### src/rtl/dmem_pkg.sv
// dmem_pkg: shared definitions for the block-granular data memory.
//   state_t          - responder FSM encoding (IDLE=0, ACCESS=1, DONE=2)
//   BLOCK_W          - width of one memory block in bits
//   DEFAULT_ADDR_W   - block address width shared with the data cache
//   DEFAULT_DEPTH    - number of blocks (2**DEFAULT_ADDR_W)
//   DEFAULT_LATENCY  - array-access cycles per request
package dmem_pkg;

  typedef enum logic [1:0] {
    IDLE   = 2'd0,
    ACCESS = 2'd1,
    DONE   = 2'd2
  } state_t;

  localparam int BLOCK_W         = 32;
  localparam int DEFAULT_ADDR_W  = 6;
  localparam int DEFAULT_DEPTH   = 64;
  localparam int DEFAULT_LATENCY = 5;

endpackage

### src/rtl/dmem_array.sv
// dmem_array: DEPTH x BLOCK_W block storage.
//   clock   in   system clock
//   reset   in   synchronous active-high clear of every block and of rdata
//   we      in   write enable: mem[addr] <= wdata at the rising edge
//   re      in   read enable: rdata <= mem[addr] at the rising edge
//   addr    in   block address (DEPTH must equal 2**ADDR_W)
//   wdata   in   write data
//   rdata   out  registered read data; holds until the next enabled read
module dmem_array
  import dmem_pkg::*;
#(
  parameter int DEPTH  = DEFAULT_DEPTH,
  parameter int ADDR_W = DEFAULT_ADDR_W
) (
  input  logic               clock,
  input  logic               reset,
  input  logic               we,
  input  logic               re,
  input  logic [ADDR_W-1:0]  addr,
  input  logic [BLOCK_W-1:0] wdata,
  output logic [BLOCK_W-1:0] rdata
);

  logic [BLOCK_W-1:0] mem [DEPTH];

  // Reset has priority: a write coinciding with reset is dropped.
  always_ff @(posedge clock) begin
    if (reset) begin
      for (int i = 0; i < DEPTH; i++) begin
        mem[i] <= '0;
      end
      rdata <= '0;
    end else begin
      if (we) begin
        mem[addr] <= wdata;
      end
      if (re) begin
        rdata <= mem[addr];
      end
    end
  end

endmodule

### src/rtl/dmem_block_responder.sv
// dmem_block_responder: responder end of the data-cache miss/write-back port.
// Accepts one block read or write per request, holds busywait high for
// LATENCY array cycles, then retires the access with one busywait-low cycle.
//
// Ports:
//   clock      in   system clock
//   reset      in   synchronous active-high reset (FSM, readdata, all blocks)
//   read       in   block read request, held until busywait sampled low
//   write      in   block write request, held until busywait sampled low
//   address    in   block address, captured when the request is accepted
//   writedata  in   block write data, captured when the request is accepted
//   readdata   out  registered read data, changes only when a read completes
//   busywait   out  combinational stall to the requester
//   fsm_state  out  current FSM state (debug visibility)
//   proto_err  out  sticky requester-protocol violation flag; present only
//                   when DMEM_PROTOCOL_CHECK_EN is defined
//
// Handshake: the requester raises read or write with a stable address (and
// data for writes) and keeps them held while busywait is high; the access is
// complete in the first cycle busywait is low, and the requester may drop or
// change its request after that cycle's rising edge. If read and write are
// both high the request is a write.
module dmem_block_responder
  import dmem_pkg::*;
#(
  parameter int LATENCY = DEFAULT_LATENCY,
  parameter int DEPTH   = DEFAULT_DEPTH,
  parameter int ADDR_W  = DEFAULT_ADDR_W
) (
  input  logic               clock,
  input  logic               reset,
  input  logic               read,
  input  logic               write,
  input  logic [ADDR_W-1:0]  address,
  input  logic [BLOCK_W-1:0] writedata,
  output logic [BLOCK_W-1:0] readdata,
  output logic               busywait,
  output state_t             fsm_state
`ifdef DMEM_PROTOCOL_CHECK_EN
  ,
  output logic               proto_err
`endif
);

  localparam int CNT_W = (LATENCY > 1) ? $clog2(LATENCY) : 1;
  localparam logic [CNT_W-1:0] CNT_LOAD = CNT_W'(LATENCY - 1);

  state_t             state;
  logic [CNT_W-1:0]   cnt;
  logic               cap_write;
  logic [ADDR_W-1:0]  cap_addr;
  logic [BLOCK_W-1:0] cap_data;
  logic               access_fire;

  // Single FSM register plus latency counter; the request is captured on
  // acceptance so later address/data changes cannot affect the access.
  always_ff @(posedge clock) begin
    if (reset) begin
      state     <= IDLE;
      cnt       <= '0;
      cap_write <= 1'b0;
      cap_addr  <= '0;
      cap_data  <= '0;
    end else begin
      case (state)
        IDLE: begin
          if (read || write) begin
            cap_write <= write;
            cap_addr  <= address;
            cap_data  <= writedata;
            cnt       <= CNT_LOAD;
            state     <= ACCESS;
          end
        end
        ACCESS: begin
          if (cnt == '0) begin
            state <= DONE;
          end else begin
            cnt <= cnt - 1'b1;
          end
        end
        DONE:    state <= IDLE;
        default: state <= IDLE;
      endcase
    end
  end

  // The array operation happens on the last ACCESS edge, the same edge that
  // moves the FSM to DONE, so readdata is valid throughout DONE.
  assign access_fire = (state == ACCESS) && (cnt == '0) && !reset;

  dmem_array #(
    .DEPTH  (DEPTH),
    .ADDR_W (ADDR_W)
  ) u_array (
    .clock (clock),
    .reset (reset),
    .we    (access_fire && cap_write),
    .re    (access_fire && !cap_write),
    .addr  (cap_addr),
    .wdata (cap_data),
    .rdata (readdata)
  );

  // While reset is asserted the state register may still hold ACCESS, so
  // busywait falls back to the IDLE rule explicitly.
  always_comb begin
    busywait = read | write;
    if (!reset) begin
      case (state)
        IDLE:    busywait = read | write;
        ACCESS:  busywait = 1'b1;
        DONE:    busywait = 1'b0;
        default: busywait = read | write;
      endcase
    end
  end

  assign fsm_state = state;

`ifdef DMEM_PROTOCOL_CHECK_EN
  logic op_broken;

  // The captured op's request line must stay high and the other must stay low.
  assign op_broken = cap_write ? (!write || read) : (!read || write);

  always_ff @(posedge clock) begin
    if (reset) begin
      proto_err <= 1'b0;
    end else if ((read && write) ||
                 ((state == ACCESS) && (op_broken || (address != cap_addr)))) begin
      proto_err <= 1'b1;
    end
  end
`endif

endmodule

### config.mk
export PLATFORM = ihp-sg13g2
export DESIGN_NAME = dmem_block_responder
export DESIGN_NICKNAME = d
export VERILOG_FILES = /design/src/rtl/dmem_pkg.sv /design/src/rtl/dmem_array.sv /design/src/rtl/dmem_block_responder.sv
export SDC_FILE = /design/constraint.sdc
export NUM_CORES = 2
export LEC_CHECK = 0
export ABC_CLOCK_PERIOD_IN_PS = 1650
export BUFFER_PORTS_ARGS = -buffer_cell sg13g2_buf_2
export CORE_AREA = 18 18 656 659
export DETAILED_ROUTE_END_ITERATION = 12
export DIE_AREA = 0 0 674 677
export HOLD_SLACK_MARGIN = 0.08
export PLACE_DENSITY_LB_ADDON = 0.25
export SETUP_SLACK_MARGIN = 0.02
export SLEW_MARGIN = 5
export SYNTH_ARGS = -nofsm -noshare
export SYNTH_HDL_FRONTEND = slang
export SYNTH_SLANG_ARGS = --single-unit
### constraint.sdc
create_clock -name clock -period 1.65 [get_ports clock]
set_input_delay 0.33 -clock clock [delete_from_list [all_inputs] [get_ports clock]]
set_output_delay 0.33 -clock clock [all_outputs]
set_load 0.02 [all_outputs]
### ihp-sg13g2_excerpts/config.mk
# From ihp-sg13g2/config.mk (excerpt)
# A value set with ?= is a default, which the design's own settings replace.
export DONT_USE_CELLS += \
sg13g2_lgcp_1 \
sg13g2_sighold \
sg13g2_slgcp_1 \
sg13g2_dfrbp_2
export IO_PLACER_V ?= Metal2
export IO_PLACER_H ?= Metal3
export CORE_MARGIN ?= 17.5
export PLACE_DENSITY ?= 0.65
export MIN_ROUTING_LAYER    ?= Metal2
export MAX_ROUTING_LAYER    ?= Metal5
### ihp-sg13g2_excerpts/tech.lef
# From ihp-sg13g2/lef/sg13g2_tech.lef (excerpt)
LAYER Metal2
  TYPE ROUTING ;
  DIRECTION VERTICAL ;
  PITCH 0.48 ;
  WIDTH 0.20 ;
END Metal2
LAYER Metal3
  TYPE ROUTING ;
  DIRECTION HORIZONTAL ;
  PITCH 0.42 ;
  WIDTH 0.20 ;
END Metal3
LAYER Metal4
  TYPE ROUTING ;
  DIRECTION VERTICAL ;
  PITCH 0.48 ;
  WIDTH 0.20 ;
END Metal4
LAYER Metal5
  TYPE ROUTING ;
  DIRECTION HORIZONTAL ;
  PITCH 0.42 ;
  WIDTH 0.20 ;
END Metal5
# From ihp-sg13g2/lef/sg13g2_stdcell.lef (excerpt)
SITE CoreSite
  CLASS CORE ;
  SIZE 0.48 BY 3.78 ;
END CoreSite
### ihp-sg13g2_excerpts/setRC.tcl
# From ihp-sg13g2/setRC.tcl (excerpt)
# kohm/um and pF/um, for estimates until the routed wires are extracted.
set_layer_rc -layer Metal2 -resistance 2.53519E-03 -capacitance 1.69121E-04
set_layer_rc -layer Metal3 -resistance 1.54329E-03 -capacitance 1.82832E-04
set_layer_rc -layer Metal4 -resistance 6.31424E-04 -capacitance 1.66454E-04
set_layer_rc -layer Metal5 -resistance 6.84051E-04 -capacitance 8.57431E-05
set_wire_rc -signal -resistance 2.07259E-03 -capacitance 1.73072E-04
set_wire_rc -clock -resistance 2.48603E-03 -capacitance 1.44812E-04
### ihp-sg13g2_excerpts/cells.lib
/* An excerpt, not the whole library; the values are those that the flow read. It holds, for a
   selection of cell families, the type with the most total area after synthesis. Some cells of the
   worst setup path after synthesis are included. Delay tables are given for some arcs of that path.
   Further tables are examples, with their first few index points only. Other cells, attributes and
   tables are omitted. */
/* ihp-sg13g2/lib/sg13g2_stdcell_typ_1p20V_25C.lib */
library (sg13g2_stdcell_typ_1p20V_25C) {
  delay_model : table_lookup;
  capacitive_load_unit (1,pf);
  leakage_power_unit : "1pW";
  time_unit : "1ns";
  voltage_unit : "1V";
  input_threshold_pct_fall : 50;
  input_threshold_pct_rise : 50;
  nom_temperature : 25;
  nom_voltage : 1.2;
  output_threshold_pct_fall : 50;
  output_threshold_pct_rise : 50;
  slew_lower_threshold_pct_fall : 20;
  slew_lower_threshold_pct_rise : 20;
  slew_upper_threshold_pct_fall : 80;
  slew_upper_threshold_pct_rise : 80;
  operating_conditions (sg13g2_stdcell_typ_1p20V_25C) {
    process : 1;
    temperature : 25;
    voltage : 1.2;
  }
  power_lut_template (POWER_7x7ds1) {
    variable_1 : input_transition_time;
    variable_2 : total_output_net_capacitance;
  }
  lu_table_template (TIMING_DELAY_7x7ds1) {
    variable_1 : input_net_transition;
    variable_2 : total_output_net_capacitance;
  }
  power_lut_template (passive_POWER_7x1ds1) {
    variable_1 : input_transition_time;
  }
  cell (sg13g2_and2_1) {
    area : 9.072;
    pin (X) {
      direction : "output";
      function : "(A*B)";
      timing () {
        related_pin : "B";
        timing_sense : positive_unate;
        timing_type : combinational;
        cell_rise (TIMING_DELAY_7x7ds1) {
          index_1 ("0.0186, 0.0966, 0.174, 0.3294, 0.6408, 1.263, 2.5074");
          index_2 ("0.001, 0.0234, 0.039, 0.0648, 0.108, 0.18, 0.3");
          values ( \
            "0.0708644, 0.139707, 0.183297, 0.254913, 0.374553, 0.573992, 0.906072", \
            "0.101782, 0.171414, 0.21506, 0.286705, 0.406499, 0.60576, 0.938076", \
            "0.12286, 0.19369, 0.237393, 0.309169, 0.428788, 0.628273, 0.960245", \
            "0.153264, 0.226618, 0.270243, 0.341977, 0.461873, 0.661303, 0.993491", \
            "0.194895, 0.275986, 0.319144, 0.390797, 0.510158, 0.709518, 1.04161", \
            "0.249501, 0.343695, 0.388548, 0.460117, 0.57928, 0.778562, 1.11102", \
            "0.321032, 0.436225, 0.485923, 0.559083, 0.679413, 0.879465, 1.2122" \
          );
        }
      }
    }
    pin (A) {
      direction : "input";
      capacitance : 0.00254256;
      rise_capacitance : 0.00254437;
      fall_capacitance : 0.00254074;
    }
    pin (B) {
      direction : "input";
      capacitance : 0.00253612;
      rise_capacitance : 0.0025895;
      fall_capacitance : 0.00248274;
    }
  }
  cell (sg13g2_buf_2) {
    area : 9.072;
    pin (X) {
      direction : "output";
      function : "A";
      timing () {
        related_pin : "A";
        timing_sense : positive_unate;
        timing_type : combinational;
        cell_rise (TIMING_DELAY_7x7ds1) {
          index_1 ("0.0186, 0.0966, 0.174, 0.3294, 0.6408, 1.263, 2.5074");
          index_2 ("0.001, 0.0468, 0.078, 0.1296, 0.216, 0.36, 0.6");
          values ( \
            "0.0560683, 0.126202, 0.169967, 0.241918, 0.362315, 0.562233, 0.895548", \
            "0.0935084, 0.164723, 0.20844, 0.280341, 0.400506, 0.601202, 0.934418", \
            "0.117733, 0.190429, 0.234213, 0.306203, 0.42641, 0.626761, 0.960431", \
            "0.152792, 0.229717, 0.272788, 0.344359, 0.46425, 0.664215, 0.997503", \
            "0.200937, 0.287749, 0.330368, 0.401223, 0.520785, 0.719891, 1.05289", \
            "0.26609, 0.368462, 0.411913, 0.48229, 0.601108, 0.800279, 1.13212", \
            "0.354724, 0.48041, 0.528316, 0.600564, 0.719995, 0.917843, 1.24889" \
          );
        }
      }
    }
    pin (A) {
      direction : "input";
      capacitance : 0.00261926;
      rise_capacitance : 0.002663;
      fall_capacitance : 0.00257552;
    }
  }
  cell (sg13g2_buf_8) {
    area : 23.5872;
    cell_leakage_power : 692.69;
    pin (X) {
      direction : "output";
      function : "A";
    }
    pin (A) {
      direction : "input";
      capacitance : 0.00856578;
      rise_capacitance : 0.00870885;
      fall_capacitance : 0.00842272;
    }
  }
  cell (sg13g2_dfrbpq_1) {
    area : 48.9888;
    cell_leakage_power : 510.516;
    pin (Q) {
      direction : "output";
      function : "IQ";
    }
    pin (CLK) {
      direction : "input";
      capacitance : 0.00276968;
      rise_capacitance : 0.00296935;
      fall_capacitance : 0.00253673;
      internal_power () {
        rise_power (passive_POWER_7x1ds1) {
          index_1 ("0.0186, 0.0966");
          values ( \
            "0.0110468, 0.0106605" \
          );
        }
      }
    }
    pin (D) {
      direction : "input";
      capacitance : 0.00141962;
      rise_capacitance : 0.00140953;
      fall_capacitance : 0.00142972;
    }
    pin (RESET_B) {
      direction : "input";
      capacitance : 0.00508666;
      rise_capacitance : 0.00509659;
      fall_capacitance : 0.00507838;
    }
    ff (IQ,IQN) {
      clear : "RESET_B'";
      clocked_on : "CLK";
      next_state : "D";
    }
  }
  cell (sg13g2_nand2_1) {
    area : 7.2576;
    cell_leakage_power : 81.2456;
    pin (Y) {
      direction : "output";
      function : "!(A*B)";
      internal_power () {
        related_pin : "B";
        rise_power (POWER_7x7ds1) {
          index_1 ("0.0186, 0.0966");
          index_2 ("0.001, 0.0234");
          values ( \
            "0.00191815, 0.00206323", \
            "0.00176814, 0.00192937" \
          );
        }
      }
    }
    pin (A) {
      direction : "input";
      capacitance : 0.00288593;
      rise_capacitance : 0.00292764;
      fall_capacitance : 0.00284422;
    }
    pin (B) {
      direction : "input";
      capacitance : 0.00297812;
      rise_capacitance : 0.00309603;
      fall_capacitance : 0.0028602;
    }
  }
  cell (sg13g2_o21ai_1) {
    area : 9.072;
    cell_leakage_power : 126.64;
    pin (Y) {
      direction : "output";
      function : "!((A1+A2)*B1)";
    }
    pin (A1) {
      direction : "input";
      capacitance : 0.00337155;
      rise_capacitance : 0.00346418;
      fall_capacitance : 0.00327892;
    }
    pin (A2) {
      direction : "input";
      capacitance : 0.0033406;
      rise_capacitance : 0.00352754;
      fall_capacitance : 0.00315366;
    }
    pin (B1) {
      direction : "input";
      capacitance : 0.00320963;
      rise_capacitance : 0.00329962;
      fall_capacitance : 0.00311964;
    }
  }
}
# [After elaboration in Yosys (flattened, before gate mapping)]
# Memories as Yosys holds them, arrays and structs flattened. A register that Yosys moved wholly into a read port is not among the register bits.
# Index checks and enable logic that the tools add are counted.
[word_totals] regBits=44 ramBits=2048 word_cells=43 n_memories=1
[memory_table] memory="u_array.mem" depth=64 word_bits=32 read_ports=1 rd_ports_with_merged_regs=1 write_ports=64 line_no="dmem_array.sv:24" rtl="logic [BLOCK_W-1:0] mem [DEPTH];"
[classes] n_bitwise=1 reduce_logical=14 mux=16 eq_ne=5 n_addsub=1
[ops] cell="$mux W32" count=1
[ops] cell="$reduce_or A32 Y1" count=1
[ops] cell="$mux W1" count=7
[ops] cell="$mux W3" count=2
[ops] cell="$mux W6" count=1
[ops] cell="$pmux W3 S2" count=1
[ops] cell="$logic_and A1 B1 Y1" count=4
[ops] cell="$mux W2" count=2
[ops] cell="$ne A2 B2 Y1 const B" count=2
[ops] cell="$pmux W2 S2" count=1
[ops] cell="$reduce_and A2 Y1" count=2
[ops] cell="$logic_not A3 Y1" count=1
[ops] cell="$reduce_and A3 Y1" count=1
[ops] cell="$sub A3 B1 Y3 const B" count=1
[ops] cell="$eq A2 B1 Y1 const B" count=1
[ops] cell="$eq A2 B2 Y1 const B" count=1
[ops] cell="$logic_not A1 Y1" count=2
[ops] cell="$logic_not A2 Y1" count=1
[ops] cell="$ne A2 B1 Y1 const B" count=1
[ops] cell="$pmux W1 S2" count=1
[ops] cell="$reduce_bool A2 Y1" count=1
[ops] cell="$logic_or A1 B1 Y1" count=1
[ops] cell="$or A1 B1 Y1" count=1

# [Longest topological paths before layout]
[logic_depth] depth_word=9 mapped_depth=13 mapped_depth_nobuf=6

# [Hierarchy]
# A second synthesis with hierarchy kept.
[unflattened] hier_cells=11776 hier_area_um2=207369.5
[modules_own_cells] module="dmem_array" area_each_um2=203835.1 instances=1 cells_each=11574
[modules_own_cells] module="dmem_block_responder" area_each_um2=3534.4 instances=1 cells_each=202

# [Worst setup path after synthesis]
# Ideal clock, no wire load.
[synth_timing] kind="register to register" start="register cnt[2]" end="memory u_array.mem[12][15]" arrival_time_ps=1336 setup_ps=127 required_time_ps=1523 setup_slack_ps=187 path_stages_with_launch=14 cell_sequence="dfrbpq_1 buf_8 or3_1 buf_4 nor3_2 buf_8 and4_1 buf_8 and2_1 buf_2 buf_16 buf_16 nand2_1 o21ai_1"
[synth_rtl] element="from (decl)" line_no="dmem_block_responder.sv:49" rtl="logic [CNT_W-1:0] cnt;"
[synth_rtl] element="from (signal assigned)" line_no="dmem_block_responder.sv:79" rtl="cnt <= cnt - 1'b1;"
[synth_rtl] element="to (decl)" line_no="dmem_array.sv:24"

# [Use of the excerpt's cells after synthesis]
[synth_cells_by_type] cell_type="dfrbpq_1" count=2124 area_um2=104052.2
[synth_cells_by_type] cell_type="nand2_1" count=4117 area_um2=29879.5
[synth_cells_by_type] cell_type="o21ai_1" count=2258 area_um2=20484.6
[synth_cells_by_type] cell_type="buf_8" count=397 area_um2=9364.1
[synth_cells_by_type] cell_type="buf_2" count=281 area_um2=2549.2
[synth_cells_by_type] cell_type="and2_1" count=58 area_um2=526.2
[synth_cells_by_type] cell_type="other types (27)" count=2458 area_um2=35929.4
[synth_cells_by_type] cell_type="total" count=11693 area_um2=202785.3

# [Slew, load and delay along the worst setup path after synthesis]
# Ideal clock, no wire load.
[synth_path_start] kind="register to register" launch_clk_at_ns=0.0000
[synth_path_arcs] cell_type="dfrbpq_1" arc="CLK to Q" edges="rise to fall" input_slew_ns=0.0000 fanout=1 output_load_pF=0.0084 arc_delay_ns=0.1635 t_out_ns=0.1635
[synth_path_arcs] cell_type="buf_8" arc="A to X" edges="fall to fall" input_slew_ns=0.0358 fanout=4 output_load_pF=0.0118 arc_delay_ns=0.0750 t_out_ns=0.2385
[synth_path_arcs] cell_type="or3_1" arc="A to X" edges="fall to fall" input_slew_ns=0.0207 fanout=1 output_load_pF=0.0036 arc_delay_ns=0.1422 t_out_ns=0.3807
[synth_path_arcs] cell_type="buf_4" arc="A to X" edges="fall to fall" input_slew_ns=0.0359 fanout=3 output_load_pF=0.0116 arc_delay_ns=0.0781 t_out_ns=0.4588
[synth_path_arcs] cell_type="nor3_2" arc="B to Y" edges="fall to rise" input_slew_ns=0.0247 fanout=1 output_load_pF=0.0087 arc_delay_ns=0.1011 t_out_ns=0.5599
[synth_path_arcs] cell_type="buf_8" arc="A to X" edges="rise to rise" input_slew_ns=0.0987 fanout=10 output_load_pF=0.0274 arc_delay_ns=0.1048 t_out_ns=0.6647
[synth_path_arcs] cell_type="and4_1" arc="C to X" edges="rise to rise" input_slew_ns=0.0306 fanout=1 output_load_pF=0.0087 arc_delay_ns=0.1687 t_out_ns=0.8334
[synth_path_arcs] cell_type="buf_8" arc="A to X" edges="rise to rise" input_slew_ns=0.0607 fanout=8 output_load_pF=0.0204 arc_delay_ns=0.0840 t_out_ns=0.9174
[synth_path_arcs] cell_type="and2_1" arc="B to X" edges="rise to rise" input_slew_ns=0.0257 fanout=1 output_load_pF=0.0027 arc_delay_ns=0.0788 t_out_ns=0.9962
[synth_path_arcs] cell_type="buf_2" arc="A to X" edges="rise to rise" input_slew_ns=0.0266 fanout=2 output_load_pF=0.0260 arc_delay_ns=0.0983 t_out_ns=1.0945
[synth_path_arcs] cell_type="buf_16" arc="A to X" edges="rise to rise" input_slew_ns=0.0639 fanout=9 output_load_pF=0.0732 arc_delay_ns=0.0922 t_out_ns=1.1868
[synth_path_arcs] cell_type="buf_16" arc="A to X" edges="rise to rise" input_slew_ns=0.0339 fanout=10 output_load_pF=0.0310 arc_delay_ns=0.0693 t_out_ns=1.2560
[synth_path_arcs] cell_type="nand2_1" arc="B to Y" edges="rise to fall" input_slew_ns=0.0224 fanout=1 output_load_pF=0.0031 arc_delay_ns=0.0451 t_out_ns=1.3012
[synth_path_arcs] cell_type="o21ai_1" arc="B1 to Y" edges="fall to rise" input_slew_ns=0.0412 fanout=1 output_load_pF=0.0014 arc_delay_ns=0.0346 t_out_ns=1.3358
[synth_path_end] arrival_time_ns=1.3358 required_time_ns=1.5229 setup_slack_ns=0.1871

==> impl_table.tex <==
\begin{tabular}{lr}
\hline
Metric & Value \\
\hline
\multicolumn{2}{l}{\textbf{Outcome}} \\
\quad Outcome & complete, but fails checks \\
\quad Violations in the final reports & max-fanout violations, negative setup slack \\
\multicolumn{2}{l}{\textbf{Pwr}} \\
\quad Power Total & 131 mW \\
\quad Peak supply drop & about 0.06 V \\
\quad Pleak & approximately 11000 nW \\
\quad Power per cell area & between 400 and 500 nW/um\^{}2 \\
\multicolumn{2}{l}{\textbf{Route}} \\
\quad Antenna viol nets, final & 0 \\
\quad First-pass iteration count of the detailed router & 5 \\
\quad Detailed-route vias per instance & roughly 6.4 \\
\quad Routed wire length & between 500000 and 600000 um \\
\quad DRC errors left & 0 \\
\quad WL per Instance & between 30 and 40 um \\
\quad Initial DRC count & 9279 \\
\quad Via count of the routed design & 101265 \\
\multicolumn{2}{l}{\textbf{STA}} \\
\quad Number of max-fanout violations in the final report & 2 \\
\quad Rel. slew slack & 0.719 \\
\quad Fin crit share & 1.26 \\
\quad Endpoints failing setup & $\sim$1200 \\
\quad Pins over their slew limit & 0 \\
\quad Setup TNS & -149.46 ns \\
\quad Setup repair after global routing missed its margin & true \\
\quad Final hold vios & 0 \\
\quad Least-Margin Pin Slew & around 0.7 ns \\
\quad Max Freq & approximately 480 MHz \\
\quad Post-route clock skew & 0.0198 ns \\
\quad Min Clock Period, post-route & approximately 2.1 ns \\
\quad Setup ws final & -0.425 ns \\
\multicolumn{2}{l}{\textbf{Finish}} \\
\quad Total area of multi-input combinational cells & slightly below 80000 sq um \\
\quad Combined flip-flop and latch cell area & 104000 sq um \\
\quad Proportion of layout cells with a drive suffix above 1 & 0.168 \\
\quad Fin util & 0.651 \\
\quad Number of inserted filler cells in the final layout & 18735 \\
\quad Final \#Nets & between 15000 and 20000 \\
\quad Synth-to-layout area growth & 30.6\% \\
\multicolumn{2}{l}{\textbf{Setup path}} \\
\quad Setup slack on the worst flop-to-flop path & -0.43 ns \\
\quad Critical path's most frequent cell & buf\_16 \\
\quad Peak fanout along the critical path & 8 \\
\quad Kind of start point of the critical path & flip-flop \\
\quad Dominant delay contributor by cell family on the critical path & buffers and inverters \\
\quad Kind of capture point of the worst setup path & flip-flop \\
\quad Slowest stage cell on the critical path & o21ai\_1 \\
\quad Critical path cell sequence & buf\_8 > buf\_16 > buf\_1 > buf\_16 > nor2b\_2 > buf\_8 > buf\_16 > a22oi\_1 > o21ai\_1 > a221oi\_1 > buf\_2 > and4\_2 > a21oi\_1 \\
\quad Endpoint required time on the critical path & a little under 2 ns \\
\quad Critical path class & reg -> reg \\
\quad Worst path bufs/invs & 7 \\
\quad Longest individual stage delay on the worst path & 0.31 ns \\
\quad Worst endpoint data arrival time & 2.41 ns \\
\multicolumn{2}{l}{\textbf{Global route}} \\
\quad All-Layer GR Usage & 0.157 \\
\quad Total congestion overflow & 0 \\
\quad Wire length of the first global-routing pass & approximately 800000 um \\
\quad Number of global-route vias before repair & around 95000 \\
\quad Number of antenna violations at the first check in global routing & 4 \\
\quad Maximum number of pins on one net before global-route repair & 17 \\
\multicolumn{2}{l}{\textbf{Clock tree}} \\
\quad Max Buffers Root-to-Sink & 4 \\
\quad Clock Tree Root & buf\_16 \\
\quad Clock transition at the registers of the reported paths & 0.03 ns \\
\quad CTS Buf Count & roughly 350 \\
\quad Insertion delay to the later sink of the worst-skew pair & roughly 0.48 ns \\
\quad Sink count of the clock tree & 2124 \\
\quad TritonCTS clock tree & built \\
\quad H-tree levels & 6 \\
\multicolumn{2}{l}{\textbf{Floorplan}} \\
\quad X dimension of the die & $\sim$670 um \\
\quad Die area & between 400000 and 500000 sq um \\
\quad I/O pin count & 77 \\
\quad Inserted tap cell count & 0 \\
\quad Initial Utilization & 0.498 \\
\quad Chip height & $\sim$680 um \\
\quad Core ar. & slightly above 400000 sq um \\
\quad Rows & 169 \\
\multicolumn{2}{l}{\textbf{Logic synthesis}} \\
\quad Synthesized area & approximately 200000 sq um \\
\quad Synthesized flop and latch total & about 2100 \\
\quad Number of warnings printed during yosys synthesis & 1 \\
\quad Post-synthesis cell count & 11693 \\
\quad Average footprint of a synthesized cell & about 17 sq um \\
\quad Synth unique cells & 33 \\
\quad Fraction of the yosys area taken by sequential cells & 0.513 \\
\multicolumn{2}{l}{\textbf{Job}} \\
\quad Reported max-cap violation count & 0 \\
\multicolumn{2}{l}{\textbf{Place}} \\
\quad IO buf count & between 70 and 80 \\
\quad RD Place Congestion & between 0.5 and 0.6 \\
\quad Half-perimeter wire length after detailed placement & about 450000 um \\
\multicolumn{2}{l}{\textbf{Worst hold path}} \\
\quad Kind of path behind the tightest hold check & in -> reg \\
\hline
\end{tabular}
[where the power goes]
group / switching (mW) / internal [mW] / total (mW)
clock network: 17.0 / 33.2 / 50.3
registers: 0.266 / 70.0 / 70.2
logic: 5.81 / 4.38 / 10.2
total: 23.1 / 108 / 131
[sequential cells by signal, summed over array words and instances (netlist names)]
signal / count
cap_data: 32
fsm_state: 2
cap_write: 1
u_array.mem: 2048
u_array.rdata: 32
cap_addr: 6
cnt: 3
[tightest hold or removal path: cells and delay by family]
kind	cells	cell delay (ns)
buffers and inverters	1	0.06
AO/OA/AOI/OAI	1	0.17
AND/OR/NAND/NOR	1	0.11
[cell usage after synthesis, drive strengths merged]
master  count  area [sq um]
nand2    4223         31000
o21ai    2258         20500
dfrbpq   2124        104000
buf      1324         20800
mux2      369          6700
a22oi     318          3450
a21oi     207          1880
a221oi    191          2770
mux4      177          6740
nor2      149          1230
and2       58           526
nand3      57           517
nor3       39           361
a21o       37           470
and4       37           537
nand2b     27           245
and3       26           330
nor2b      26           236
inv        13          72.6
nand4       9          98.0
or2         7          63.5
nor4        6          65.3
nand3b      5          63.5
or3         5          63.5
tiehi       1          7.26
[timing repair]
| item | in CTS | in global routing |
|---|---|---|
| hold endpoints to repair | 39 | 0 |
| gates cloned | 0 | 0 |
| setup buffers | 72 | 147 |
| pin swaps | 111 | 112 |
| endpoints found under the setup margin | 2077 | 2072 |
| hold buffers | 41 | 0 |
| gates resized for setup | 320 | 586 |
[cell type report]
type,instances,area share
Inverter,13,0.000336
Timing Repair Buffer,2963,0.186
Sequential cell,2124,0.393
Clock buffer,377,0.0646
Tie cell,2124,0.0582
Antenna cell,5,0.000103
Multi-Input combinational cell,8231,0.298
Clock inverter,2,0.0000548
[logic make-up (layout without fill, tap and decap cells)]
group | count (synthesis) | after routing | share of synthesized area
muxes | 546 | 546 | 0.0663
DFF | 2124 | 2124 | 0.513
buffers and inverters | 1337 | 3355 | 0.103
other | 1 | 2129 | 0.0000358
and+or+nand+nor | 4674 | 4674 | 0.174
AOI/OAI and AO/OA | 3011 | 3011 | 0.143
[placed cells by master (no fill, tap or decap), drive strengths merged, types with 58 or more instances in the layout]
cell type / instances
a21oi: 207
mux4: 177
tiehi: 2124
buf: 3299
nand2: 4223
o21ai: 2258
nor2: 149
and2: 58
a221oi: 191
mux2: 369
a22oi: 318
dfrbpq: 2124
[per-stage QoR]
step                      worst slack, ns  std cells  hold WS [ns]  area (sq um)
after CTS                          -0.353      15690         0.138        258000
final                              -0.425      15839         0.264        265000
after floorplan                     0.187      13816         0.270        218000
after global routing               -0.465      15837         0.148        265000
after detailed placement           -0.863      15201         0.285        237000
after global placement             -0.539      15188         0.279        237000
[routing by layer]
metal	up-vias	routed length [um]	global-route usage
Metal4	227	54800	0.0160
Metal1	47591	-	-
Metal3	5661	256000	0.255
Metal5	-	3950	0.00126
Metal2	47786	272000	0.368
[worst paths after layout]
kind                                      from                           endpoint  cells past startpoint
max                   cap_addr[2]$_SDFFE_PP0P_      u_array.rdata[8]$_SDFFE_PP0P_                     13
max reg2reg           cap_addr[2]$_SDFFE_PP0P_      u_array.rdata[8]$_SDFFE_PP0P_                     13
min                               writedata[2]           cap_data[2]$_SDFFE_PP0P_                      3
min reg2reg  u_array.mem[25][26]$_SDFFCE_PN0P_  u_array.mem[25][26]$_SDFFCE_PN0P_                      2
(Power assumes the default switching activity.)
